This run uses the IHP SG13G2 PDK with a modified .lib file. The gates' delay, capacitance and power values were changed, so the results differ from those of the original IHP SG13G2. The other PDK files (.lef, .gds, wire RC) are unchanged.

<file path="src/rtl/sin_lut_arbiter_pkg.sv">
`default_nettype none
// +--------------------------------------------------------------------------+
// | Package : sin_arb_pkg                                                    |
// | Purpose : Default sizing constants and helper functions shared by the    |
// |           sine-lookup arbiter, its bus interface and its tag FIFO.       |
// | Ports   : none (package)                                                 |
// | Rev     : 1.0 - initial release                                          |
// +--------------------------------------------------------------------------+
package sin_arb_pkg;

  localparam int c_NREQ    = 4;   // number of requesters (2..8)
  localparam int c_PHASE_W = 10;  // lookup phase width
  localparam int c_SIN_W   = 16;  // sine sample width
  localparam int c_LUT_LAT = 2;   // lut_en -> lut_vld latency (>= 1)
  localparam int c_MAX_OUT = 4;   // outstanding lookups / tag FIFO depth

  // Width of a requester tag; never less than one bit.
  function automatic int tag_w(input int n);
    return (n <= 2) ? 1 : $clog2(n);
  endfunction

endpackage
`default_nettype wire

</file>
<file path="src/rtl/sin_lut_arbiter_if.sv">
`default_nettype none
// +--------------------------------------------------------------------------+
// | Interface : sin_lut_arbiter_if                                           |
// | Purpose   : Bundles the requester-side and lookup-side bus signals of    |
// |             the shared sine-lookup arbiter.                              |
// | Signals   : req_valid/req_phase/req_ready - requester handshake          |
// |             rsp_valid/rsp_sin             - routed response              |
// |             lut_en/lut_phase              - issue to shared lookup       |
// |             lut_vld/lut_sin               - result from shared lookup    |
// | Modports  : master - the arbiter itself                                  |
// |             slave  - the surrounding clients and lookup datapath         |
// | Rev       : 1.0 - initial release                                        |
// +--------------------------------------------------------------------------+
interface sin_lut_arbiter_if
  import sin_arb_pkg::*;
#(
  parameter int NREQ    = c_NREQ,
  parameter int PHASE_W = c_PHASE_W,
  parameter int SIN_W   = c_SIN_W
);

  logic [NREQ-1:0]         req_valid;
  logic [NREQ*PHASE_W-1:0] req_phase;
  logic [NREQ-1:0]         req_ready;
  logic                    lut_en;
  logic [PHASE_W-1:0]      lut_phase;
  logic                    lut_vld;
  logic [SIN_W-1:0]        lut_sin;
  logic [NREQ-1:0]         rsp_valid;
  logic [SIN_W-1:0]        rsp_sin;

  modport master (
    input  req_valid, req_phase, lut_vld, lut_sin,
    output req_ready, lut_en, lut_phase, rsp_valid, rsp_sin
  );

  modport slave (
    output req_valid, req_phase, lut_vld, lut_sin,
    input  req_ready, lut_en, lut_phase, rsp_valid, rsp_sin
  );

endinterface
`default_nettype wire

</file>
<file path="src/rtl/sin_lut_arbiter_tag_fifo.sv">
`default_nettype none
// +--------------------------------------------------------------------------+
// | Module  : sin_arb_tag_fifo                                               |
// | Purpose : Synchronous circular FIFO holding the requester tag of every   |
// |           lookup in flight, so results can be routed back in order.      |
// |           Pointers wrap at DEPTH, which need not be a power of two.      |
// | Ports   : clk, rst_n (async, active-high)                                |
// |           push/din  - write a tag (ignored when full)                    |
// |           pop/dout  - dout shows the head; pop removes it (ignored when  |
// |                       empty)                                             |
// |           count, empty, full - occupancy status                          |
// | Rev     : 1.0 - initial release                                          |
// +--------------------------------------------------------------------------+
module sin_arb_tag_fifo
  import sin_arb_pkg::*;
#(
  parameter int DEPTH = c_MAX_OUT,
  parameter int WIDTH = tag_w(c_NREQ)
) (
  input  logic                         clk,
  input  logic                         rst_n,
  input  logic                         push,
  input  logic                         pop,
  input  logic [WIDTH-1:0]             din,
  output logic [WIDTH-1:0]             dout,
  output logic [$clog2(DEPTH+1)-1:0]   count,
  output logic                         empty,
  output logic                         full
);

  localparam int c_PTR_W = (DEPTH > 1) ? $clog2(DEPTH) : 1;
  localparam int c_CNT_W = $clog2(DEPTH + 1);

  logic [WIDTH-1:0]   r_mem [DEPTH];
  logic [c_PTR_W-1:0] r_wr_ptr;
  logic [c_PTR_W-1:0] r_rd_ptr;
  logic [c_CNT_W-1:0] r_count;
  logic               w_push_ok;
  logic               w_pop_ok;

  assign empty     = (r_count == '0);
  assign full      = (r_count == c_CNT_W'(DEPTH));
  assign count     = r_count;
  assign dout      = r_mem[r_rd_ptr];
  assign w_push_ok = push && !full;
  assign w_pop_ok  = pop && !empty;

  // Storage needs no reset: an entry is only read after it was written.
  always_ff @(posedge clk) begin
    if (w_push_ok) begin
      r_mem[r_wr_ptr] <= din;
    end
  end

  always_ff @(posedge clk or posedge rst_n) begin
    if (rst_n) begin
      r_wr_ptr <= '0;
      r_rd_ptr <= '0;
      r_count  <= '0;
    end else begin
      if (w_push_ok) begin
        r_wr_ptr <= (r_wr_ptr == c_PTR_W'(DEPTH - 1)) ? '0 : r_wr_ptr + 1'b1;
      end
      if (w_pop_ok) begin
        r_rd_ptr <= (r_rd_ptr == c_PTR_W'(DEPTH - 1)) ? '0 : r_rd_ptr + 1'b1;
      end
      // Simultaneous push and pop leaves the occupancy unchanged.
      case ({w_push_ok, w_pop_ok})
        2'b10:   r_count <= r_count + 1'b1;
        2'b01:   r_count <= r_count - 1'b1;
        default: r_count <= r_count;
      endcase
    end
  end

endmodule
`default_nettype wire

</file>
<file path="src/rtl/sin_lut_arbiter.sv">
`default_nettype none
// +--------------------------------------------------------------------------+
// | Module  : sin_lut_arbiter                                                |
// | Purpose : Shares one sine-lookup datapath among NREQ requesters. A       |
// |           round-robin arbiter issues at most one lookup per cycle, tags  |
// |           it with the requester index and routes each result back to its |
// |           originator in issue order.                                     |
// | Ports   : clk        - clock                                             |
// |           rst_n      - reset, asynchronous, active-high                  |
// |           bus        - sin_lut_arbiter_if.master (requests, responses,   |
// |                        lookup issue and lookup result)                   |
// |           busy       - lookups outstanding or being issued               |
// |           err_orphan - sticky: a lookup result arrived with no tag       |
// | Rev     : 1.0 - initial release                                          |
// +--------------------------------------------------------------------------+
module sin_lut_arbiter
  import sin_arb_pkg::*;
#(
  parameter int NREQ    = c_NREQ,
  parameter int PHASE_W = c_PHASE_W,
  parameter int SIN_W   = c_SIN_W,
  parameter int LUT_LAT = c_LUT_LAT,
  parameter int MAX_OUT = c_MAX_OUT
) (
  input  logic                    clk,
  input  logic                    rst_n,
  sin_lut_arbiter_if.master       bus,
  output logic                    busy,
  output logic                    err_orphan
);

  localparam int c_TAG_W   = tag_w(NREQ);
  localparam int c_CNT_W   = $clog2(MAX_OUT + 1);
  localparam int c_QUIET_W = $clog2(LUT_LAT + 2);
  localparam logic [c_QUIET_W-1:0] c_QUIET_INIT = c_QUIET_W'(LUT_LAT + 1);

  // Registered state
  logic [c_QUIET_W-1:0] r_quiet;
  logic [c_TAG_W-1:0]   r_ptr;
  logic                 r_lut_en;
  logic [PHASE_W-1:0]   r_lut_phase;
  logic [NREQ-1:0]      r_rsp_valid;
  logic [SIN_W-1:0]     r_rsp_sin;
  logic                 r_err_orphan;

  // Combinational
  logic                 w_quiet;
  logic                 w_eligible;
  logic [NREQ-1:0]      w_grant_vec;
  logic [c_TAG_W-1:0]   w_grant_idx;
  logic [c_TAG_W-1:0]   w_cand;
  logic                 w_found;
  logic [PHASE_W-1:0]   w_grant_phase;
  logic                 w_pop;
  logic                 w_orphan;
  logic [c_TAG_W-1:0]   w_tag_head;
  logic [c_CNT_W-1:0]   w_count;
  logic                 w_empty;
  logic                 w_full;

  // ------------------------------------------------------------------------
  // Quiet window: after reset release, lookups issued before the reset may
  // still emerge from the shared datapath. Hold off grants and swallow any
  // lut_vld for LUT_LAT+1 cycles so those stale results are flushed.
  // ------------------------------------------------------------------------
  always_ff @(posedge clk or posedge rst_n) begin
    if (rst_n) begin
      r_quiet <= c_QUIET_INIT;
    end else if (r_quiet != '0) begin
      r_quiet <= r_quiet - 1'b1;
    end
  end

  assign w_quiet = (r_quiet != '0);

  // Eligibility uses the registered occupancy; a pop in the same cycle does
  // not free a slot until the next cycle. The occupancy includes the lookup
  // sitting in the issue register, since its tag is pushed at the handshake.
  assign w_eligible = !w_quiet && !w_full;

  // ------------------------------------------------------------------------
  // Round-robin search starting one past the last granted requester.
  // ------------------------------------------------------------------------
  always_comb begin
    w_grant_vec = '0;
    w_grant_idx = '0;
    w_found     = 1'b0;
    w_cand      = '0;
    for (int k = 1; k <= NREQ; k++) begin
      w_cand = c_TAG_W'((int'(r_ptr) + k) % NREQ);
      if (w_eligible && !w_found && bus.req_valid[w_cand]) begin
        w_found             = 1'b1;
        w_grant_idx         = w_cand;
        w_grant_vec[w_cand] = 1'b1;
      end
    end
  end

  // Phase of the granted requester (one-hot select).
  always_comb begin
    w_grant_phase = '0;
    for (int i = 0; i < NREQ; i++) begin
      if (w_grant_vec[i]) begin
        w_grant_phase = bus.req_phase[i*PHASE_W +: PHASE_W];
      end
    end
  end

  // Grants are only raised where req_valid is set, so a found grant is a
  // completed handshake.
  assign bus.req_ready = w_grant_vec;

  // ------------------------------------------------------------------------
  // Tag FIFO: one entry per lookup in flight, popped as results return.
  // ------------------------------------------------------------------------
  assign w_pop    = bus.lut_vld && !w_quiet && !w_empty;
  assign w_orphan = bus.lut_vld && !w_quiet && w_empty;

  sin_arb_tag_fifo #(
    .DEPTH (MAX_OUT),
    .WIDTH (c_TAG_W)
  ) u_tag_fifo (
    .clk   (clk),
    .rst_n (rst_n),
    .push  (w_found),
    .pop   (w_pop),
    .din   (w_grant_idx),
    .dout  (w_tag_head),
    .count (w_count),
    .empty (w_empty),
    .full  (w_full)
  );

  // ------------------------------------------------------------------------
  // Issue register, response register and sticky orphan flag.
  // ------------------------------------------------------------------------
  always_ff @(posedge clk or posedge rst_n) begin
    if (rst_n) begin
      r_ptr        <= c_TAG_W'(NREQ - 1);
      r_lut_en     <= 1'b0;
      r_lut_phase  <= '0;
      r_rsp_valid  <= '0;
      r_rsp_sin    <= '0;
      r_err_orphan <= 1'b0;
    end else begin
      r_lut_en <= w_found;
      if (w_found) begin
        r_lut_phase <= w_grant_phase;
        r_ptr       <= w_grant_idx;
      end
      r_rsp_valid <= w_pop ? (NREQ'(1) << w_tag_head) : '0;
      if (w_pop) begin
        r_rsp_sin <= bus.lut_sin;
      end
      if (w_orphan) begin
        r_err_orphan <= 1'b1;
      end
    end
  end

  assign bus.lut_en    = r_lut_en;
  assign bus.lut_phase = r_lut_phase;
  assign bus.rsp_valid = r_rsp_valid;
  assign bus.rsp_sin   = r_rsp_sin;
  assign busy          = (w_count != '0) || r_lut_en;
  assign err_orphan    = r_err_orphan;

endmodule
`default_nettype wire

</file>
<file path="src/flat_wrapper.sv">
// flat-port wrapper written by rule: the top's interface ports become plain ports
module sin_lut_arbiter_flat import sin_arb_pkg::*;
#(
  parameter int NREQ    = c_NREQ,
  parameter int PHASE_W = c_PHASE_W,
  parameter int SIN_W   = c_SIN_W,
  parameter int LUT_LAT = c_LUT_LAT,
  parameter int MAX_OUT = c_MAX_OUT
)
  (clk, rst_n, busy, err_orphan, bus_req_valid, bus_req_phase, bus_lut_vld, bus_lut_sin, bus_req_ready, bus_lut_en, bus_lut_phase, bus_rsp_valid, bus_rsp_sin);
  sin_lut_arbiter_if #(.NREQ(NREQ), .PHASE_W(PHASE_W), .SIN_W(SIN_W)) bus_i ();
  input  logic clk;
  input  logic rst_n;
  output logic busy;
  output logic err_orphan;
  input wire logic [$bits(bus_i.req_valid)-1:0] bus_req_valid;
  input wire logic [$bits(bus_i.req_phase)-1:0] bus_req_phase;
  input wire logic [$bits(bus_i.lut_vld)-1:0] bus_lut_vld;
  input wire logic [$bits(bus_i.lut_sin)-1:0] bus_lut_sin;
  output wire logic [$bits(bus_i.req_ready)-1:0] bus_req_ready;
  output wire logic [$bits(bus_i.lut_en)-1:0] bus_lut_en;
  output wire logic [$bits(bus_i.lut_phase)-1:0] bus_lut_phase;
  output wire logic [$bits(bus_i.rsp_valid)-1:0] bus_rsp_valid;
  output wire logic [$bits(bus_i.rsp_sin)-1:0] bus_rsp_sin;
  assign bus_i.req_valid = bus_req_valid;
  assign bus_i.req_phase = bus_req_phase;
  assign bus_i.lut_vld = bus_lut_vld;
  assign bus_i.lut_sin = bus_lut_sin;
  assign bus_req_ready = bus_i.req_ready;
  assign bus_lut_en = bus_i.lut_en;
  assign bus_lut_phase = bus_i.lut_phase;
  assign bus_rsp_valid = bus_i.rsp_valid;
  assign bus_rsp_sin = bus_i.rsp_sin;
  sin_lut_arbiter #(.NREQ(NREQ), .PHASE_W(PHASE_W), .SIN_W(SIN_W), .LUT_LAT(LUT_LAT), .MAX_OUT(MAX_OUT)) u_core (.clk(clk), .rst_n(rst_n), .bus(bus_i), .busy(busy), .err_orphan(err_orphan));
endmodule
</file>
<file path="config.mk">
export PLATFORM = ihp-sg13g2
export DESIGN_NAME = sin_lut_arbiter_flat
export DESIGN_NICKNAME = d
export VERILOG_FILES = /design/src/rtl/sin_lut_arbiter_pkg.sv /design/src/rtl/sin_lut_arbiter_if.sv /design/src/rtl/sin_lut_arbiter_tag_fifo.sv /design/src/rtl/sin_lut_arbiter.sv /design/src/flat_wrapper.sv
export SDC_FILE = /design/constraint.sdc
export NUM_CORES = 1
export LEC_CHECK = 0
export BUFFER_PORTS_ARGS = -buffer_cell sg13g2_buf_2
export CORE_UTILIZATION = 55
export DETAILED_ROUTE_END_ITERATION = 10
export GPL_ROUTABILITY_DRIVEN = 0
export LIB_FILES = /design/modified/sg13g2_stdcell_typ_1p20V_25C.lib
export PLACE_DENSITY = 0.91
export SLEW_MARGIN = 20
export SYNTH_ARGS = -nofsm -noshare
export SYNTH_HDL_FRONTEND = slang
export SYNTH_SLANG_ARGS = --single-unit
export TNS_END_PERCENT = 1
</file>
<file path="constraint.sdc">
create_clock -name clk -period 1.6 [get_ports clk]
set_input_delay 0.08 -clock clk [delete_from_list [all_inputs] [get_ports clk]]
set_output_delay 0.08 -clock clk [all_outputs]
set_load 0.005 [all_outputs]
</file>
<file path="ihp-sg13g2_excerpts/config.mk">
# From ihp-sg13g2/config.mk (excerpt)
# The design's config.mk overrides what is set with ?=.
export DONT_USE_CELLS += \
sg13g2_lgcp_1 \
sg13g2_sighold \
sg13g2_slgcp_1 \
sg13g2_dfrbp_2
export MIN_ROUTING_LAYER    ?= Metal2
export MAX_ROUTING_LAYER    ?= Metal5
</file>
<file path="ihp-sg13g2_excerpts/tech.lef">
# From ihp-sg13g2/lef/sg13g2_tech.lef (excerpt)
LAYER Metal2
  TYPE ROUTING ;
  DIRECTION VERTICAL ;
  PITCH 0.48 ;
  WIDTH 0.20 ;
END Metal2
LAYER Metal3
  TYPE ROUTING ;
  DIRECTION HORIZONTAL ;
  PITCH 0.42 ;
  WIDTH 0.20 ;
END Metal3
LAYER Metal4
  TYPE ROUTING ;
  DIRECTION VERTICAL ;
  PITCH 0.48 ;
  WIDTH 0.20 ;
END Metal4
LAYER Metal5
  TYPE ROUTING ;
  DIRECTION HORIZONTAL ;
  PITCH 0.42 ;
  WIDTH 0.20 ;
END Metal5
# From ihp-sg13g2/lef/sg13g2_stdcell.lef (excerpt)
SITE CoreSite
  CLASS CORE ;
  SIZE 0.48 BY 3.78 ;
END CoreSite
</file>
<file path="ihp-sg13g2_excerpts/setRC.tcl">
# From ihp-sg13g2/setRC.tcl (excerpt)
# kohm/um and pF/um, for estimates until the routed wires are extracted.
set_layer_rc -layer Metal2 -resistance 2.53519E-03 -capacitance 1.69121E-04
set_layer_rc -layer Metal3 -resistance 1.54329E-03 -capacitance 1.82832E-04
set_layer_rc -layer Metal4 -resistance 6.31424E-04 -capacitance 1.66454E-04
set_layer_rc -layer Metal5 -resistance 6.84051E-04 -capacitance 8.57431E-05
set_wire_rc -signal -resistance 2.07259E-03 -capacitance 1.73072E-04
set_wire_rc -clock -resistance 2.48603E-03 -capacitance 1.44812E-04
</file>
<file path="ihp-sg13g2_excerpts/modified/cells.lib">
/* Modified .lib (not the original IHP SG13G2 values) */
/* An excerpt, not the whole library; the values are the modified ones that the flow read. Cells:
   for some kinds of gate, the type with the most instances after synthesis (run 1). Some cells of
   the worst setup path after synthesis (run 1) are included. Delay tables are given for some arcs
   of that path, cut to the rows and columns near its slews and loads. Where several tables fit an
   arc's edges, the slowest sets its delay; tables that set no delay on this path are left out. The
   other tables are samples, cut to their first index points. Everything else is left out. */
/* /design/modified/sg13g2_stdcell_typ_1p20V_25C.lib (modified) */
library (sg13g2_stdcell_typ_1p20V_25C) {
  delay_model : table_lookup;
  capacitive_load_unit (1,pf);
  leakage_power_unit : "1pW";
  time_unit : "1ns";
  voltage_unit : "1V";
  nom_voltage : 1.2;
  power_lut_template (POWER_7x7ds1) {
    variable_1 : input_transition_time;
    variable_2 : total_output_net_capacitance;
  }
  lu_table_template (TIMING_DELAY_7x7ds1) {
    variable_1 : input_net_transition;
    variable_2 : total_output_net_capacitance;
  }
  power_lut_template (passive_POWER_7x1ds1) {
    variable_1 : input_transition_time;
  }
  cell (sg13g2_a221oi_1) {
    area : 14.5152;
    cell_leakage_power : 194.163;
    pin (Y) {
      direction : "output";
      function : "!((A1*A2)+(B1*B2)+C1)";
      timing () {
        related_pin : "A1";
        timing_sense : negative_unate;
        timing_type : combinational;
        cell_rise (TIMING_DELAY_7x7ds1) {
          index_1 ("0.0186, 0.0966, 0.174");
          index_2 ("0.001, 0.0234, 0.039");
          values ( \
            "0.074753, 0.215145, 0.311445", \
            "0.0945959, 0.23646, 0.332999", \
            "0.108368, 0.252527, 0.349271" \
          );
        }
      }
    }
    pin (A1) {
      direction : "input";
      capacitance : 0.00261056;
      rise_capacitance : 0.0025883;
      fall_capacitance : 0.00263283;
    }
    pin (A2) {
      direction : "input";
      capacitance : 0.00264217;
      rise_capacitance : 0.00268467;
      fall_capacitance : 0.00259969;
    }
    pin (B1) {
      direction : "input";
      capacitance : 0.00257359;
      rise_capacitance : 0.00256626;
      fall_capacitance : 0.00258091;
    }
    pin (B2) {
      direction : "input";
      capacitance : 0.00265812;
      rise_capacitance : 0.00271502;
      fall_capacitance : 0.00260123;
    }
    pin (C1) {
      direction : "input";
      capacitance : 0.00251319;
      rise_capacitance : 0.00258137;
      fall_capacitance : 0.00244502;
    }
  }
  cell (sg13g2_and2_1) {
    area : 9.072;
    cell_leakage_power : 136.234;
    pin (X) {
      direction : "output";
      function : "(A*B)";
      timing () {
        related_pin : "A";
        timing_sense : positive_unate;
        timing_type : combinational;
        cell_rise (TIMING_DELAY_7x7ds1) {
          index_1 ("0.0186, 0.0966");
          index_2 ("0.001, 0.0234, 0.039");
          values ( \
            "0.0609937, 0.124275, 0.164482", \
            "0.0906082, 0.154785, 0.194922" \
          );
        }
      }
    }
    pin (A) {
      direction : "input";
      capacitance : 0.00236458;
      rise_capacitance : 0.00236626;
      fall_capacitance : 0.00236289;
    }
    pin (B) {
      direction : "input";
      capacitance : 0.00235859;
      rise_capacitance : 0.00240823;
      fall_capacitance : 0.00230895;
    }
  }
  cell (sg13g2_buf_1) {
    area : 7.2576;
    cell_leakage_power : 152.237;
    pin (X) {
      direction : "output";
      function : "A";
    }
    pin (A) {
      direction : "input";
      capacitance : 0.00215022;
      rise_capacitance : 0.00217809;
      fall_capacitance : 0.00212235;
    }
  }
  cell (sg13g2_buf_2) {
    area : 9.072;
    pin (X) {
      direction : "output";
      function : "A";
      timing () {
        related_pin : "A";
        timing_sense : positive_unate;
        timing_type : combinational;
        cell_rise (TIMING_DELAY_7x7ds1) {
          index_1 ("0.0186, 0.0966, 0.174, 0.3294");
          index_2 ("0.0468, 0.078, 0.1296");
          values ( \
            "0.103486, 0.139373, 0.198373", \
            "0.135073, 0.170921, 0.22988", \
            "0.156152, 0.192055, 0.251086", \
            "0.188368, 0.223686, 0.282374" \
          );
        }
      }
    }
    pin (A) {
      direction : "input";
      capacitance : 0.0024883;
      rise_capacitance : 0.00252985;
      fall_capacitance : 0.00244674;
    }
  }
  cell (sg13g2_dfrbpq_1) {
    area : 48.9888;
    cell_leakage_power : 439.044;
    pin (Q) {
      direction : "output";
      function : "IQ";
      timing () {
        related_pin : "CLK";
        timing_sense : non_unate;
        timing_type : rising_edge;
        cell_rise (TIMING_DELAY_7x7ds1) {
          index_1 ("0.0186, 0.0966");
          index_2 ("0.001, 0.0234, 0.039");
          values ( \
            "0.131302, 0.186107, 0.222492", \
            "0.162862, 0.21815, 0.254633" \
          );
        }
      }
    }
    pin (CLK) {
      direction : "input";
      capacitance : 0.0026035;
      rise_capacitance : 0.00279119;
      fall_capacitance : 0.00238453;
      internal_power () {
        rise_power (passive_POWER_7x1ds1) {
          index_1 ("0.0186, 0.0966, 0.174");
          values ( \
            "0.0108259, 0.0104473, 0.0104732" \
          );
        }
      }
    }
    pin (D) {
      direction : "input";
      capacitance : 0.00133444;
      rise_capacitance : 0.00132496;
      fall_capacitance : 0.00134394;
    }
    pin (RESET_B) {
      direction : "input";
      capacitance : 0.00478146;
      rise_capacitance : 0.00479079;
      fall_capacitance : 0.00477368;
    }
    ff (IQ,IQN) {
      clear : "RESET_B'";
      clocked_on : "CLK";
      next_state : "D";
    }
  }
  cell (sg13g2_inv_1) {
    area : 5.4432;
    cell_leakage_power : 79.384;
    pin (Y) {
      direction : "output";
      function : "!(A)";
      timing () {
        related_pin : "A";
        timing_sense : negative_unate;
        timing_type : combinational;
        cell_rise (TIMING_DELAY_7x7ds1) {
          index_1 ("0.0186, 0.0966, 0.174");
          index_2 ("0.001, 0.0234, 0.039");
          values ( \
            "0.0162461, 0.0670686, 0.101228", \
            "0.0314684, 0.100629, 0.13615", \
            "0.0390728, 0.127214, 0.166877" \
          );
        }
      }
    }
    pin (A) {
      direction : "input";
      capacitance : 0.00272408;
      rise_capacitance : 0.00277324;
      fall_capacitance : 0.00267492;
    }
  }
  cell (sg13g2_mux2_1) {
    area : 18.144;
    cell_leakage_power : 226.632;
    pin (X) {
      direction : "output";
      function : "(!S*A0)+(S*A1)";
      timing () {
        related_pin : "S";
        timing_sense : negative_unate;
        timing_type : combinational;
        when : "(A0 * !A1)";
        cell_fall (TIMING_DELAY_7x7ds1) {
          index_1 ("0.0966, 0.174");
          index_2 ("0.001, 0.0234");
          values ( \
            "0.184031, 0.254657", \
            "0.206795, 0.277294" \
          );
        }
      }
      internal_power () {
        related_pin : "S";
        rise_power (POWER_7x7ds1) {
          index_1 ("0.0186, 0.0966");
          index_2 ("0.001, 0.0234");
          values ( \
            "0.0107106, 0.0111597", \
            "0.0106028, 0.0110291" \
          );
        }
      }
    }
    pin (A0) {
      direction : "input";
      capacitance : 0.00367033;
      rise_capacitance : 0.00372637;
      fall_capacitance : 0.00361427;
    }
    pin (A1) {
      direction : "input";
      capacitance : 0.00380769;
      rise_capacitance : 0.00386351;
      fall_capacitance : 0.00375186;
    }
    pin (S) {
      direction : "input";
      capacitance : 0.00666641;
      rise_capacitance : 0.0067275;
      fall_capacitance : 0.00660532;
    }
  }
  cell (sg13g2_nand2_1) {
    area : 7.2576;
    cell_leakage_power : 112.931;
    pin (Y) {
      direction : "output";
      function : "!(A*B)";
    }
    pin (A) {
      direction : "input";
      capacitance : 0.0026262;
      rise_capacitance : 0.00266415;
      fall_capacitance : 0.00258824;
    }
    pin (B) {
      direction : "input";
      capacitance : 0.00271009;
      rise_capacitance : 0.00281739;
      fall_capacitance : 0.00260278;
    }
  }
  cell (sg13g2_nand3_1) {
    area : 9.072;
    pin (Y) {
      direction : "output";
      function : "!(A*B*C)";
      timing () {
        related_pin : "C";
        timing_sense : negative_unate;
        timing_type : combinational;
        cell_fall (TIMING_DELAY_7x7ds1) {
          index_1 ("0.0186, 0.0966");
          index_2 ("0.001, 0.0234, 0.039");
          values ( \
            "0.0594371, 0.200214, 0.296861", \
            "0.0862086, 0.232714, 0.329879" \
          );
        }
      }
    }
    pin (A) {
      direction : "input";
      capacitance : 0.00262059;
      rise_capacitance : 0.00265332;
      fall_capacitance : 0.00258786;
    }
    pin (B) {
      direction : "input";
      capacitance : 0.00273864;
      rise_capacitance : 0.00283457;
      fall_capacitance : 0.0026427;
    }
    pin (C) {
      direction : "input";
      capacitance : 0.00271104;
      rise_capacitance : 0.00282123;
      fall_capacitance : 0.00260086;
    }
  }
  cell (sg13g2_nor2_1) {
    area : 7.2576;
    cell_leakage_power : 80.4358;
    pin (Y) {
      direction : "output";
      function : "!(A+B)";
      timing () {
        related_pin : "B";
        timing_sense : negative_unate;
        timing_type : combinational;
        cell_rise (TIMING_DELAY_7x7ds1) {
          index_1 ("0.0186, 0.0966, 0.174");
          index_2 ("0.001, 0.0234");
          values ( \
            "0.0329626, 0.156132", \
            "0.054236, 0.188965", \
            "0.065727, 0.219898" \
          );
        }
      }
    }
    pin (A) {
      direction : "input";
      capacitance : 0.00352719;
      rise_capacitance : 0.00349413;
      fall_capacitance : 0.00356025;
    }
    pin (B) {
      direction : "input";
      capacitance : 0.00338611;
      rise_capacitance : 0.00347161;
      fall_capacitance : 0.00330059;
    }
  }
  cell (sg13g2_o21ai_1) {
    area : 9.072;
    cell_leakage_power : 162.099;
    pin (Y) {
      direction : "output";
      function : "!((A1+A2)*B1)";
      timing () {
        related_pin : "A1";
        timing_sense : negative_unate;
        timing_type : combinational;
        cell_rise (TIMING_DELAY_7x7ds1) {
          index_1 ("0.0186, 0.0966, 0.174");
          index_2 ("0.001, 0.0234");
          values ( \
            "0.0461206, 0.154303", \
            "0.0657903, 0.176662", \
            "0.07858, 0.195798" \
          );
        }
      }
      internal_power () {
        related_pin : "B1";
        rise_power (POWER_7x7ds1) {
          index_1 ("0.0186, 0.0966");
          index_2 ("0.001, 0.0234, 0.039");
          values ( \
            "0.00134639, 0.00175468, 0.00174862", \
            "0.00122446, 0.00156704, 0.00159802" \
          );
        }
      }
    }
    pin (A1) {
      direction : "input";
      capacitance : 0.00431558;
      rise_capacitance : 0.00443415;
      fall_capacitance : 0.00419702;
    }
    pin (A2) {
      direction : "input";
      capacitance : 0.00427597;
      rise_capacitance : 0.00451525;
      fall_capacitance : 0.00403668;
    }
    pin (B1) {
      direction : "input";
      capacitance : 0.00410833;
      rise_capacitance : 0.00422351;
      fall_capacitance : 0.00399314;
    }
  }
  cell (sg13g2_or3_1) {
    area : 12.7008;
    cell_leakage_power : 173.131;
    pin (X) {
      direction : "output";
      function : "(A+B+C)";
      timing () {
        related_pin : "A";
        timing_sense : positive_unate;
        timing_type : combinational;
        cell_rise (TIMING_DELAY_7x7ds1) {
          index_1 ("0.0186, 0.0966");
          index_2 ("0.001, 0.0234, 0.039");
          values ( \
            "0.0800499, 0.163924, 0.218125", \
            "0.130748, 0.215111, 0.269262" \
          );
        }
      }
    }
    pin (A) {
      direction : "input";
      capacitance : 0.00306119;
      rise_capacitance : 0.00307368;
      fall_capacitance : 0.00304872;
    }
    pin (B) {
      direction : "input";
      capacitance : 0.0029826;
      rise_capacitance : 0.00302597;
      fall_capacitance : 0.00293924;
    }
    pin (C) {
      direction : "input";
      capacitance : 0.00283563;
      rise_capacitance : 0.00294928;
      fall_capacitance : 0.002722;
    }
  }
  cell (sg13g2_tiehi) {
    area : 7.2576;
    cell_leakage_power : 64.4534;
    pin (L_HI) {
      direction : "output";
      function : "1";
    }
  }
  cell (sg13g2_xnor2_1) {
    area : 14.5152;
    cell_leakage_power : 216.191;
    pin (Y) {
      direction : "output";
      function : "!(A^B)";
      timing () {
        related_pin : "A";
        timing_sense : non_unate;
        timing_type : combinational;
        cell_rise (TIMING_DELAY_7x7ds1) {
          index_1 ("0.0186, 0.0966");
          index_2 ("0.001, 0.0234, 0.039");
          values ( \
            "0.0402531, 0.137947, 0.204497", \
            "0.060634, 0.161751, 0.22857" \
          );
        }
      }
    }
    pin (A) {
      direction : "input";
      capacitance : 0.00562179;
      rise_capacitance : 0.00565498;
      fall_capacitance : 0.0055886;
    }
    pin (B) {
      direction : "input";
      capacitance : 0.00508831;
      rise_capacitance : 0.00510961;
      fall_capacitance : 0.00506701;
    }
  }
}
</file>
# results with the modified .lib
======== After elaboration in Yosys (flattened, before gate mapping) ========
Memories as Yosys holds them, arrays and structs flattened.
Index checks and enable logic that the tools add are counted.
word-level totals
  register bits after elaboration ......... 43
  bits in writable memories ............... 8
  bits of input ports ..................... 63
  output and inout bits ................... 37
  logic and storage cells ................. 103
  memories kept ........................... 1
memories
  memory                   words  width  rd ports  clocked after memory_dff  write ports  line                            source
  u_core.u_tag_fifo.r_mem  4      2      1         0                         1            sin_lut_arbiter_tag_fifo.sv:34  logic [WIDTH-1:0] r_mem [DEPTH];
operators by class
  $add $sub $neg .......................... 9
  $lt $le $gt $ge ......................... 8
  equal/unequal tests ..................... 5
  shift operators ......................... 1
  mux-type cells .......................... 38
  bitwise operators ....................... 3
  reductions and logical operators ........ 28
operator list
  kind                                                                                 count
  10-bit 2-to-1 mux                                                                    4
  4-bit 2-to-1 mux                                                                     5
  1-bit logical AND                                                                    17
  1-bit 2-to-1 mux                                                                     14
  2-bit by 3-bit less-than comparator with 1-bit output, second input constant         4
  2-bit 2-to-1 mux                                                                     6
  4-bit bitwise OR                                                                     3
  2-bit by 1-bit adder with 2-bit output, second input constant                        4
  1-bit binary-select mux with 2-bit select                                            4
  1-bit demux with 2-bit select                                                        4
  2-bit by 1-bit greater-or-equal comparator with 1-bit output, second input constant  4
  2-bit == test, second input constant                                                 3
  1-bit logical NOT                                                                    6
  3-bit one-hot mux with 2 select lines                                                1
  2-bit adder, second input constant                                                   2
  2-bit nonzero test                                                                   2
  1-bit by 2-bit left shift with 4-bit output, first input constant                    1
  3-bit by 1-bit adder with 3-bit output, second input constant                        1
  3-bit == test, second input constant                                                 1
  3-bit logical NOT                                                                    1
  3-bit nonzero test                                                                   1
  3-bit by 1-bit subtractor with 3-bit output, second input constant                   1
  2-bit by 1-bit == test with 1-bit output, second input constant                      1
  2-bit by 1-bit subtractor with 2-bit output, second input constant                   1
  1-bit logical OR                                                                     1

======== Logic depth before layout (Yosys ltp) ========
Gate-level depths: netlist (run 1).
  depth in word-level cells ............... 21
  mapped depth ............................ 7
  depth with buffers taken out ............ 7

======== Hierarchy ========
A second synthesis (run 1) with hierarchy kept.
second synthesis, totals
  cells, all modules ...................... 259
  area, all modules ....................... 4907.2 um^2
modules (own cells, without submodules)
  module            times used  cells an instance  area each (um^2)  sequential area each (um^2)
  sin_lut_arbiter   1           187                3437.6            1763.6
  sin_arb_tag_fifo  1           72                 1469.7            734.8

======== Least setup slack after synthesis (run 1) ========
No wires, ideal clock.
  path kind ............................... register to register
  from .................................... register u_core.r_quiet[0]
  to ...................................... register u_core.r_rsp_sin[0], in the netlist u_core.bus.rsp_sin[0]
  library setup time ...................... 0.103 ns
  arrival ................................. 0.845 ns
  data required time ...................... 1.497 ns
  setup slack ............................. 0.652 ns
  stages on the path, launching flop included .. 6
  path buffers ............................ 2
  clock period less this slack ............ 0.948 ns
  cells stage by stage .................... dfrbpq_1 nand3_1 nor2_1 buf_2 buf_2 mux2_1
between the ends
  word-level cells in the longest chain between the ends .. 4
ends and longest elaborated chain
  element                         line                    source
  start: declaration              sin_lut_arbiter.sv:38   logic [c_QUIET_W-1:0] r_quiet;
  start signal: assignment        sin_lut_arbiter.sv:68   r_quiet <= c_QUIET_INIT;
  start signal: assignment        sin_lut_arbiter.sv:70   r_quiet <= r_quiet - 1'b1;
  2-bit nonzero test              sin_lut_arbiter.sv:74   assign w_quiet = (r_quiet != '0);
  1-bit logical NOT               sin_lut_arbiter.sv:116  assign w_pop = bus.lut_vld && !w_quiet && !w_empty;
  1-bit logical AND (2 in a row)  sin_lut_arbiter.sv:116
  end signal: assignment          sin_lut_arbiter.sv:153  r_rsp_sin <= bus.lut_sin;
  end: declaration                sin_lut_arbiter.sv:43   logic [SIN_W-1:0] r_rsp_sin;
No other way between the ends.
A chain may end at the register's enable or synchronous reset.

======== Worst setup path after layout (run 1) ========
  from .................................... register u_core.u_tag_fifo.r_count[0], in the netlist u_core.u_tag_fifo.count[0]
  to ...................................... output port bus_req_ready[2]
between the ends
  word-level cells in the longest chain between the ends .. 17
  elaborated cells on any way between the ends .. 23
  those cells by class .................... eq/ne (1); mux (7); bitwise (3); reduce/logical (12)
ends and longest elaborated chain
  element                         line                            source
  start: declaration              sin_lut_arbiter_tag_fifo.sv:37  logic [c_CNT_W-1:0] r_count;
  start signal: assignment        sin_lut_arbiter_tag_fifo.sv:69  2'b10: r_count <= r_count + 1'b1;
  start signal: assignment        sin_lut_arbiter_tag_fifo.sv:70  2'b01: r_count <= r_count - 1'b1;
  start signal: assignment        sin_lut_arbiter_tag_fifo.sv:71  default: r_count <= r_count;
  3-bit == test *                 sin_lut_arbiter_tag_fifo.sv:42  assign full = (r_count == c_CNT_W'(DEPTH));
  1-bit logical NOT *             sin_lut_arbiter.sv:79           assign w_eligible = !w_quiet && !w_full;
  1-bit logical AND *             sin_lut_arbiter.sv:79
  1-bit logical AND               sin_lut_arbiter.sv:91           if (w_eligible && !w_found && bus.req_valid[w_cand]) begin
  1-bit 2-to-1 mux                sin_lut_arbiter.sv:91
  1-bit logical NOT               sin_lut_arbiter.sv:91
  1-bit logical AND (2 in a row)  sin_lut_arbiter.sv:91
  1-bit 2-to-1 mux                sin_lut_arbiter.sv:91
  1-bit logical NOT               sin_lut_arbiter.sv:91
  1-bit logical AND (2 in a row)  sin_lut_arbiter.sv:91
  1-bit 2-to-1 mux                sin_lut_arbiter.sv:91
  1-bit logical NOT               sin_lut_arbiter.sv:91
  1-bit logical AND (2 in a row)  sin_lut_arbiter.sv:91
  4-bit 2-to-1 mux *              sin_lut_arbiter.sv:91
  end: declaration                flat_wrapper.sv:20              output wire logic [$bits(bus_i.req_ready)-1:0] bus_req_ready;
Mark *: on every way between the ends. The rest lies on a longest branch, timed or not.

======== The excerpt's cells in the synthesized netlist (run 1) ========
cells by type
  library cell                   count  total area (um^2)
  dfrbpq_1                       51     2498.4
  o21ai_1                        28     254.0
  mux2_1                         24     435.5
  nor2_1                         21     152.4
  inv_1                          16     87.1
  a221oi_1                       15     217.7
  buf_1                          10     72.6
  and2_1                         6      54.4
  nand2_1                        6      43.5
  xnor2_1                        5      72.6
  nand3_1                        3      27.2
  or3_1                          2      25.4
  buf_2                          2      18.1
  tiehi                          1      7.3
  types not in the excerpt (20)  55     663.7
  total                          245    4629.9

======== Slew, load and delay along the worst setup path after synthesis (run 1) ========
No wires, ideal clock.
start of the path
  path kind ............................... register to register
  launch clock arrival .................... 0.0000 ns
arcs
  library cell  pins    edge in and out  input transition (ns)  fanout  load capacitance (pF)  arc delay (ns)
  dfrbpq_1      CLK->Q  rise->rise       0.0000                 5       0.0141                 0.1558
  nand3_1       C->Y    rise->fall       0.0567                 4       0.0126                 0.1471
  nor2_1        B->Y    fall->rise       0.1346                 1       0.0025                 0.0697
  buf_2         A->X    rise->rise       0.0571                 10      0.0631                 0.1378
  buf_2         A->X    rise->rise       0.1124                 10      0.0549                 0.1487
  mux2_1        S->X    rise->fall       0.0992                 1       0.0013                 0.1859
at the end point
  arrival ................................. 0.8450 ns
  data required time ...................... 1.4972 ns
  setup slack ............................. 0.6522 ns

# results with the modified .lib
==> qor.csv, run 1 <==
stage;metric;value;unit
final_layout;Inserted Diodes;0;
routing;Metal3 wire len;4760;um
sta;Final setup viols;0;
die;Well Taps;0;
sta;Worst-Margin Slew;0.266;ns
yosys;synthesized area;0.00463;mm^2
global_routing;GR Overflow Total;0;
clock_tree;CTS root buffer;buf_4;
routing;drt pass-1 iters;4;
worst_setup_path;CP Launch Type;flop;
routing;vias;2173;
yosys;FF+latch count, synth;51;
global_routing;initial antenna violation count;0;
yosys;post-synthesis cell type count;34;
clock_tree;Hold-fix buffers, CTS;0;
worst_setup_path;CP Max Fanout;8;
routing;Avg Vias per Cell;5.86;
routing;post-route antenna net violation count;0;
hold_path;worst min-delay path category;input port to flop;
routing;WL Metal2;4240;um
sta;max-fanout violation count;0;
yosys;cell taking the most area after synthesis;dfrbpq_1;
placed_design;Post-DP HPWL;7630;um
routing;DR iter-0 viols;118;
worst_setup_path;critical path's slowest cell;nor4_1;
yosys;share of the synthesized area in the top cell type;0.540;
final_layout;most common cell after layout, fill and taps aside;buf_2;
clock_tree;CTS H-tree depth;3;
routing;Metal4 WL post-DR;312;um
sta;worst setup margin;0.394;ns
yosys;Warnings, synthesis;1;
sta;RSZ-0062 raised after global routing;no;
sta;relative slew slack;0.894;
die;Starting Density;0.584;
final_layout;Fillers;340;
status;status;finished clean;
yosys;Synth Area per Inst;18.9;um^2
sta;Max Clk Rate;829;MHz
die;die height;127;um
routing;drc violations;0;
die;row cnt;23;
die;Ports;100;
clock_tree;Post-CTS Setup Inserts;0;
routing;WL final;9320;um
die;core area;0.00793;mm^2
final_layout;# nets final;431;
yosys;Seq/Total Area, Yosys;0.540;
power;P_leak;199;nW
placed_design;pre-CTS WS;0.463;ns
clock_tree;Clock Pin Slew Worst Setup and Hold Paths;0.04;ns
clock_tree;Num CTS Buffers;9;
power;Power Density;789;mW/mm^2
worst_setup_path;Largest stage delay, worst path;0.26;ns
sta;Final Max Slew Viols;0;
clock_tree;clock sinks;51;
global_routing;largest net degree at the start of global routing;9;
worst_setup_path;Setup CP Type;flop to primary output;
clock_tree;TritonCTS clock tree;done;
job;maxcap violations;0;
final_layout;area grow syn2layout;23.8;%
routing;post-DR wirelength/cell;25.1;um
placed_design;input/output buffers;99;
yosys;main area contributors after synthesis;dfrbpq_1 54%, mux2_1 9.4%, o21ai_1 5.5%, a221oi_1 4.7%, nor2_1 3.3%;
power;total power;4.52;mW
sta;period utilisation layout;0.754;
sta;Fin. Hold Viols;0;
die;die span in x;127;um
global_routing;GRT Total Usage;0.0824;
final_layout;share of cells above drive strength 1;0.310;
yosys;Synth Flop Type;dfrbpq_1;
power;worst vdd ir;6530;uV
sta;Sum Neg Setup Slack;0;ns
worst_setup_path;worst-path cell chain;nor2_1, a21o_1, nor4_1, buf_1, buf_2;
clock_tree;worst-case clock buffer depth;2;
sta;fin crit period;1.21;ns
worst_setup_path;Critical Path End Type;primary output;
yosys;Syn Inst Count;245;
worst_setup_path;CP required;1.52;ns
sta;skew final;0.00526;ns
die;total die area;0.0161;mm^2
worst_setup_path;CP arrival;1.13;ns
final_layout;most frequent cells in the layout;101 x buf_2, 51 x dfrbpq_1, 28 x o21ai_1;
global_routing;vias in the first global route;2360;
global_routing;first-pass GRT wire length;14700;um
clock_tree;post-CTS sizing;0;
clock_tree;clock latency on the worst-skew pair;0.18;ns
-- logic make-up (layout without fill, tap and decap cells) --
group,after synthesis,after routing,share of synthesized area
muxes,26,26,0.111
DFF,51,51,0.540
buffers and inverters,32,151,0.0553
and+or+nand+nor,68,68,0.131
AOI/OAI and AO/OA,61,61,0.143
xor gates and xnor gates,6,6,0.0188
other,1,8,0.00157
-- path summary, 6_finish.rpt --
path	from	slack, ns	endpoint	cells past startpoint
worst max-delay path	u_core.u_tag_fifo.count[0]	0.39	bus_req_ready[2]	5
min in group asynchronous	rst_n	0.11	u_core.bus.rsp_sin[0]	2
max in group asynchronous	rst_n	1.08	u_core.u_tag_fifo.r_wr_ptr[0]	4
worst min-delay path	bus_req_phase[14]	0.05	u_core.bus.lut_phase[4]	3
worst min register to register	u_core.err_orphan	0.25	u_core.err_orphan	1
worst max register to register	u_core.r_quiet[0]	0.44	u_core.bus.rsp_sin[6]	4
-- critical path, delay by kind of cell, from the launching register on --
family                 cells  cell delay, ns
AOI/OAI and AO/OA          1            0.12
buffers and inverters      2            0.26
DFF                        1            0.22
and+or+nand+nor            2            0.34
-- state kept, by name, indices dropped and copies added (netlist names) --
name	cells
u_core.r_ptr	2
u_core.u_tag_fifo.r_wr_ptr	2
u_core.bus.lut_phase	10
u_core.err_orphan	1
u_core.r_quiet	2
u_core.bus.rsp_sin	16
u_core.u_tag_fifo.count	3
u_core.u_tag_fifo.r_mem	8
u_core.u_tag_fifo.r_rd_ptr	2
u_core.bus.rsp_valid	4
u_core.bus.lut_en	1
-- where the power goes --
| part | total (mW) | switching, mW | internal [mW] |
|---|---|---|---|
| registers | 2.66 | 0.274 | 2.38 |
| clock network | 0.453 | 0.255 | 0.198 |
| logic | 1.41 | 0.627 | 0.784 |
-- synthesized netlist by cell type (2+ instances only) --
master	number
a22oi_1	11
nand2_1	6
nand3_1	3
nor3_1	7
a221oi_1	15
nand2_2	2
inv_1	16
buf_8	3
mux4_1	2
nand2b_1	5
and3_1	2
buf_2	2
or3_1	2
nor2_1	21
dfrbpq_1	51
and2_1	6
or2_1	2
mux2_1	24
xnor2_1	5
o21ai_1	28
a21oi_1	5
nor2b_1	6
buf_1	10
-- metrics by stage --
step                      utilization  hold WS (ns)  area, um^2  cells
final                           0.723        0.0479        5730    371
after global routing            0.723        0.0302        5730    371
after CTS                       0.723        0.0438        5730    371
after detailed placement        0.703         0.237        5570    357
after global placement          0.703         0.234        5570    357
after floorplan                     -         0.174        4680    252
-- routing by layer --
layer,GRT usage,part of all wire
Metal5,0,0.00021
Metal4,0.00208,0.033
Metal2,0.186,0.46
Metal3,0.146,0.51
-- cell type report --
cell class	instances	area, um^2	share of cell area
multi-input cells	161	1870	0.326
clock inverters	5	27.2	0.00475
tie cells	8	58.1	0.0101
repair buffers	120	1050	0.184
inverters	17	94.3	0.0165
clock buffers	9	131	0.0228
flip-flops and latches	51	2500	0.436
Power figures use the tool's default switching activity.
==> run 2, diff against run 1 <==
--- a/config.mk
+++ b/config.mk
@@ -5,12 +5,13 @@
 export SDC_FILE = /design/constraint.sdc
 export NUM_CORES = 1
 export LEC_CHECK = 0
+export ABC_AREA = 1
 export BUFFER_PORTS_ARGS = -buffer_cell sg13g2_buf_2
-export CORE_UTILIZATION = 55
+export CORE_UTILIZATION = 52
 export DETAILED_ROUTE_END_ITERATION = 10
 export GPL_ROUTABILITY_DRIVEN = 0
 export LIB_FILES = /design/modified/sg13g2_stdcell_typ_1p20V_25C.lib
-export PLACE_DENSITY = 0.91
+export PLACE_DENSITY = 0.85
 export SLEW_MARGIN = 20
 export SYNTH_ARGS = -nofsm -noshare
 export SYNTH_HDL_FRONTEND = slang
==> constraint.sdc (replaced) <==
create_clock -name clk -period 1.13 [get_ports clk]
set_input_delay 0.0565 -clock clk [delete_from_list [all_inputs] [get_ports clk]]
set_output_delay 0.0565 -clock clk [all_outputs]
set_load 0.005 [all_outputs]
# results with the modified .lib
==> run 2 against run 1 <==
The flow now finishes with violations (setup timing). Routed wire length is 33% higher. Critical endpoint is now u_core.u_tag_fifo.r_mem[3][1]. Die area grew 12%. First-iteration DRC count rose by 47%. Global-route usage is 1.3 points higher. Largest cell class unchanged. Setup slack got worse by 0.56 ns. Clock skew decreased by 0.0012 ns. Critical path depth increased by 10. Register-to-register slack worse by 0.61 ns. Synthesized area is 10% higher. Sequential share of layout area decreased by 8.8 points. Design area grew 25%.
==> qor.csv, run 2 <==
stage;metric;value;unit;change
routing;post-DR wirelength/cell;22.0;um;-13%
sta;Worst-Margin Slew;0.170;ns;-0.0955 ns
final_layout;Fillers;384;;+13%
sta;period utilisation layout;1.15;;
routing;drt pass-1 iters;4;;unchanged
worst_setup_path;Critical Path End Type;flop;;
yosys;synthesized area;0.00511;mm^2;+10%
yosys;Seq/Total Area, Yosys;0.489;;-0.0508
yosys;Syn Inst Count;348;;+42%
final_layout;area of the multi-input gates;0.00219;mm^2;+17%
routing;WL final;12300;um;+33%
sta;Fin. Hold Viols;0;;unchanged
worst_setup_path;Setup CP Type;flop to flop;;
final_layout;Inserted Diodes;0;;unchanged
sta;relative slew slack;0.932;;+0.0381
placed_design;Post-DP Area;0.00664;mm^2;+19%
yosys;share of the synthesized area in the top cell type;0.489;;-0.0508
die;total die area;0.0180;mm^2;+12%
global_routing;GRT Total Usage;0.0954;;+0.0129
die;die height;134;um;+5.8%
sta;skew final;0.00401;ns;-0.00125 ns
yosys;Commonest cells post-synth;81 x a21oi_1, 64 x inv_1, 51 x dfrbpq_1, 37 x nor2_1, 27 x nand2_1;;
yosys;main area contributors after synthesis;dfrbpq_1 49%, a21oi_1 14%, inv_1 6.8%, mux2_1 5.7%, nor2_1 5.3%;;
global_routing;first-pass GRT wire length;19300;um;+31%
die;row cnt;25;;+8.7%
global_routing;initial antenna violation count;0;;unchanged
worst_setup_path;CP required;1.22;ns;-0.30 ns
clock_tree;clock sinks;51;;unchanged
clock_tree;Hold-fix buffers, CTS;0;;unchanged
clock_tree;Clock Pin Slew Worst Setup and Hold Paths;0.04;ns;about the same
final_layout;most frequent cells in the layout;116 x buf_2, 78 x buf_1, 73 x a21oi_1;;
clock_tree;Num CTS Buffers;9;;unchanged
yosys;most frequent cell after synthesis;a21oi_1;;
routing;Avg Vias per Cell;5.46;;-6.7%
clock_tree;clock latency on the worst-skew pair;0.18;ns;about the same
die;Ports;100;;unchanged
routing;vias;3071;;+41%
clock_tree;TritonCTS clock tree;done;;
clock_tree;CTS root buffer;buf_4;;
placed_design;pre-CTS WS;-0.140;ns;-0.603 ns
final_layout;# nets final;622;;+44%
yosys;FF+latch count, synth;51;;unchanged
worst_setup_path;CP arrival;1.39;ns;+0.26 ns
sta;Max Clk Rate;769;MHz;
sta;Final setup viols;27;;+27
yosys;Synth Flop Type;dfrbpq_1;;
global_routing;vias in the first global route;3095;;+31%
final_layout;most common cell after layout, fill and taps aside;buf_2;;
yosys;post-synthesis cell type count;27;;-21%
routing;DR iter-0 viols;174;;+47%
yosys;Warnings, synthesis;1;;unchanged
die;core area;0.00934;mm^2;+18%
sta;Final Max Slew Viols;0;;unchanged
final_layout;share of cells above drive strength 1;0.317;;+0.00675
job;maxcap violations;0;;unchanged
placed_design;Post-DP HPWL;9650;um;+26%
final_layout;area grow syn2layout;40.5;%;
global_routing;largest net degree at the start of global routing;9;;unchanged
routing;post-route antenna net violation count;0;;unchanged
final_layout;Reg area;0.00250;mm^2;about the same
sta;RSZ-0062 raised after global routing;yes;;
yosys;cell taking the most area after synthesis;dfrbpq_1;;
final_layout;max FFs per register;16;;unchanged
clock_tree;CTS H-tree depth;3;;unchanged
worst_setup_path;CP Launch Type;flop;;
clock_tree;worst-case clock buffer depth;2;;unchanged
worst_setup_path;CP Max Fanout;8;;unchanged
routing;Metal3 wire len;5060;um;+6.4%
sta;worst setup margin;-0.170;ns;-0.564 ns
placed_design;input/output buffers;99;;unchanged
routing;Metal4 WL post-DR;679;um;+120%
sta;fin crit period;1.30;ns;
hold_path;worst min-delay path category;input port to flop;;
routing;WL Metal2;6580;um;+55%
final_layout;final instance area;0.00718;mm^2;+25%
sta;hold_ws;0.0287;ns;-0.0192 ns
yosys;Synth Area per Inst;14.7;um^2;-22%
die;Well Taps;0;;unchanged
routing;drc violations;0;;unchanged
global_routing;GR Overflow Total;0;;unchanged
die;die span in x;134;um;+5.8%
sta;max-fanout violation count;0;;unchanged
die;Starting Density;0.547;;-0.0370
status;status;finished with violations;;
status;failing checks;setup timing;;
## run 2: cell types whose count changed in the layout (fill, tap and decap cells not counted), sizes merged, moves of 7 or more
cell    change
a22oi       -7
nor3        +8
a221oi     -15
mux2        -8
o21ai      -18
a21oi      +76
inv        +49
buf        +87
nor2       +23
nand2      +20
## run 2: final timing paths
kind	startpoint	cells after the start	end	slack (ns)
worst min register to register	u_core.err_orphan	2	u_core.err_orphan	0.23
worst max-delay path	u_core.r_ptr[0]	15	u_core.u_tag_fifo.r_mem[3][1]	-0.17
worst max register to register	u_core.r_ptr[0]	15	u_core.u_tag_fifo.r_mem[3][1]	-0.17
min in group asynchronous	rst_n	2	u_core.bus.lut_phase[8]	0.14
max in group asynchronous	rst_n	4	u_core.bus.rsp_sin[10]	0.71
worst min-delay path	bus_req_phase[28]	3	u_core.bus.lut_phase[8]	0.03
## run 2: logic make-up (layout without fill, tap and decap cells)
group | after synthesis | in the layout | synth area share
AOI/OAI and AO/OA | 96 | 96 | 0.173
and+or+nand+nor | 96 | 96 | 0.156
buffers and inverters | 80 | 287 | 0.102
DFF | 51 | 51 | 0.489
muxes | 16 | 16 | 0.0568
xor gates and xnor gates | 8 | 8 | 0.0227
other | 1 | 8 | 0.00142
## run 2: per-layer routing
layer | share of wire | track usage | vias to the layer above
Metal4 | 0.055 | 0.00313 | 5
Metal5 | 0.0025 | 0 | -
Metal3 | 0.41 | 0.136 | 123
Metal2 | 0.53 | 0.258 | 1369
Metal1 | - | - | 1574
## run 2: worst max-delay path: stages, from the launching register on
cell and delay (ns):
dfrbpq_2 0.19, buf_8 0.07, a21oi_1 0.07, buf_1 0.08, nor2_1 0.05, nor3_2 0.11
inv_2 0.05, buf_1 0.05, buf_1 0.05, buf_1 0.06, nand2_2 0.06, inv_4 0.04
buf_1 0.06, nor3_2 0.14, buf_1 0.08, a21oi_1 0.04
## run 2: through the flow
step | instances | TNS [ns] | util
4_1_cts | 554 | -2.20 | 0.758
5_1_grt | 562 | -6.22 | 0.768
3_5_place_dp | 523 | -2.35 | 0.710
6_report | 562 | -3.37 | 0.768
3_3_place_gp | 523 | -0.986 | 0.710
2_1_floorplan | 355 | 0 | -
## run 2: timing repair
action | 4_1_cts | 5_1_grt
pin swaps | 12 | 6
setup buffers | 17 | 8
cloned | 0 | 0
endpoints found under the setup margin | 27 | 44
resized for setup | 31 | 9
## run 2: cell type report
cell class                 count  share of cell area
multi-input combinational    216               0.305
inverter                      66              0.0521
sequential                    51               0.348
clock buffer                   9              0.0182
clock inverter                 5             0.00379
tie                            8             0.00809
timing repair buffer         207               0.264
Power of run 2 is left out: the tool's default activity adds up to more than one toggle a clock period on the data nets, which glitch-free logic cannot reach.
==> run 3, diff against run 2 <==
--- a/config.mk
+++ b/config.mk
@@ -7,11 +7,11 @@
 export LEC_CHECK = 0
 export ABC_AREA = 1
 export BUFFER_PORTS_ARGS = -buffer_cell sg13g2_buf_2
-export CORE_UTILIZATION = 52
+export CORE_UTILIZATION = 50
 export DETAILED_ROUTE_END_ITERATION = 10
 export GPL_ROUTABILITY_DRIVEN = 0
 export LIB_FILES = /design/modified/sg13g2_stdcell_typ_1p20V_25C.lib
-export PLACE_DENSITY = 0.85
+export PLACE_DENSITY = 0.82
 export SLEW_MARGIN = 20
 export SYNTH_ARGS = -nofsm -noshare
 export SYNTH_HDL_FRONTEND = slang
# results with the modified .lib
==> run 3 against run 2 <==
Routed wire length is 1.5% higher. Core utilization down 3.5 points. The run still ends with setup timing unresolved. Clock-buffer cell count is the same. Setup slack got worse by 0.030 ns. Register-to-register slack got worse by 0.03 ns. Sequential share of layout area decreased by 0.40 points. Critical endpoint is now u_core.bus.lut_phase[0]. Non-clock buffer count shrank 6. Sequential cell count did not move.
==> qor.csv, run 3 (synthesized netlist as in run 2, its figures left out) <==
stage;metric;value;unit;change
worst_setup_path;crit-path leading delay family;compound AO/OA/AOI/OAI gates;;
global_routing;initial antenna violation count;0;;unchanged
die;Ports;100;;unchanged
sta;relative slew slack;0.890;;-0.0425
clock_tree;CTS root buffer;buf_4;;
clock_tree;TritonCTS clock tree;done;;
final_layout;# nets final;616;;-0.96%
die;Starting Density;0.516;;-0.0311
die;total die area;0.0185;mm^2;+3.0%
routing;WL final;12500;um;+1.5%
sta;max-fanout violation count;0;;unchanged
final_layout;max FFs per register;16;;unchanged
final_layout;area grow syn2layout;42.1;%;
worst_setup_path;WP depth;13;;-2
global_routing;largest net degree at the start of global routing;9;;unchanged
sta;Sum Neg Setup Slack;-3.75;ns;-0.383 ns
clock_tree;Clock Pin Slew Worst Setup and Hold Paths;0.04;ns;about the same
final_layout;Inserted Diodes;0;;unchanged
sta;Final setup viols;28;;+3.7%
sta;worst setup margin;-0.200;ns;-0.0303 ns
routing;drt pass-1 iters;4;;unchanged
worst_setup_path;CP arrival;1.41;ns;+0.02 ns
routing;Avg Vias per Cell;5.48;;+0.26%
clock_tree;clock latency on the worst-skew pair;0.18;ns;about the same
sta;Max Clk Rate;752;MHz;-2.3%
worst_setup_path;critical path's slowest cell;dfrbpq_2;;
status;failing checks;setup timing;;
placed_design;cell total after placement;509;;-2.7%
final_layout;share of cells above drive strength 1;0.336;;+0.0196
sta;Worst-Margin Slew;0.277;ns;+0.107 ns
die;die span in x;136;um;+1.5%
final_layout;most common cell after layout, fill and taps aside;buf_2;;
worst_setup_path;CP Launch Type;flop;;
placed_design;Post-DP HPWL;9360;um;-2.9%
global_routing;GRT Total Usage;0.0880;;-0.00738
hold_path;Cells on Worst Hold Path;3;;unchanged
worst_setup_path;CP required;1.21;ns;about the same
worst_setup_path;Largest stage delay, worst path;0.17;ns;-0.02 ns
clock_tree;worst-case clock buffer depth;2;;unchanged
die;row cnt;26;;+4.0%
sta;Final Max Slew Viols;0;;unchanged
global_routing;vias in the first global route;2993;;-3.3%
worst_setup_path;Setup CP Type;flop to flop;;
final_layout;most frequent cells in the layout;108 x buf_2, 73 x buf_1, 65 x inv_1;;
routing;post-route antenna net violation count;0;;unchanged
clock_tree;clock sinks;51;;unchanged
routing;vias;3046;;-0.81%
sta;skew final;0.00561;ns;+0.00161 ns
worst_setup_path;Critical Path End Type;flop;;
hold_path;worst min-delay path category;input port to flop;;
job;maxcap violations;0;;unchanged
routing;post-DR wirelength/cell;22.5;um;+2.6%
sta;hold_ws;0.0330;ns;+0.00425 ns
clock_tree;CTS H-tree depth;3;;unchanged
routing;DR iter-0 viols;180;;+3.4%
sta;period utilisation layout;1.18;;+0.0268
routing;drc violations;0;;unchanged
status;status;finished with violations;;
die;Well Taps;0;;unchanged
worst_setup_path;most used cell, CP;buf_1;;
worst_setup_path;Buf/Inv on CP;5;;-4
global_routing;GR Overflow Total;0;;unchanged
worst_setup_path;CP Max Fanout;8;;unchanged
clock_tree;Num CTS Buffers;9;;unchanged
die;die height;136;um;+1.5%
sta;RSZ-0062 raised after global routing;yes;;
final_layout;fin cells;556;;-1.1%
die;core area;0.00991;mm^2;+6.0%
worst_setup_path;worst-path cell chain;buf_8, o21ai_1, nor2_1, o21ai_1, buf_1, buf_1, nor3_1, a21oi_2, buf_8, buf_1, a21oi_2, nor3_1, a21oi_1;;
sta;fin crit period;1.33;ns;+0.0303 ns
placed_design;input/output buffers;99;;unchanged
sta;Fin. Hold Viols;0;;unchanged
worst_setup_path;worst r2r path cells;13;;-2
global_routing;first-pass GRT wire length;18400;um;-4.9%
==> run 3: layout make-up <==
cell class | count | area (um^2)
Fill cell | 430 | 2640
Sequential cell | 51 | 2500
Multi-Input combinational cell | 216 | 2260
Timing Repair Buffer | 201 | 1920
Inverter | 66 | 374
Clock buffer | 9 | 131
Tie cell | 8 | 58.1
Clock inverter | 5 | 27.2
==> run 3: tightest hold or removal path: stages <==
cell and delay, ns:
buf_2 0.05, a21oi_2 0.05, a21oi_2 0.03
==> run 3: worst paths after layout <==
check                                        from                          to  slack [ns]
worst max-delay path              u_core.r_ptr[0]     u_core.bus.lut_phase[0]       -0.20
worst min-delay path            bus_req_phase[28]     u_core.bus.lut_phase[8]        0.03
worst max register to register    u_core.r_ptr[0]     u_core.bus.lut_phase[0]       -0.20
worst min register to register  u_core.err_orphan           u_core.err_orphan        0.22
max in group asynchronous                   rst_n  u_core.u_tag_fifo.count[2]        0.69
min in group asynchronous                   rst_n     u_core.bus.lut_phase[9]        0.12
==> run 3: what timing repair did <==
item	in CTS	in global routing
setup buffers	19	15
hold buffers	0	0
pin swaps	7	14
setup endpoints to repair	27	30
gates resized for setup	22	28
==> run 3: routing by layer <==
metal | wire length (um) | share of wire | track usage
Metal5 | 0 | 0 | 0
Metal2 | 6790 | 0.54 | 0.232
Metal4 | 836 | 0.067 | 0.00840
Metal3 | 4910 | 0.39 | 0.125
==> run 3: through the flow <==
| stage | worst slack (ns) | utilization | cell area, um^2 |
|---|---|---|---|
| floorplan | 0.0287 | - | 5160 |
| global placement | -0.115 | 0.665 | 6590 |
| detailed placement | -0.146 | 0.665 | 6590 |
| CTS | -0.0927 | 0.707 | 7000 |
| global route | -0.294 | 0.733 | 7260 |
| finish | -0.200 | 0.733 | 7260 |
Power of run 3 is left out for the same reason.
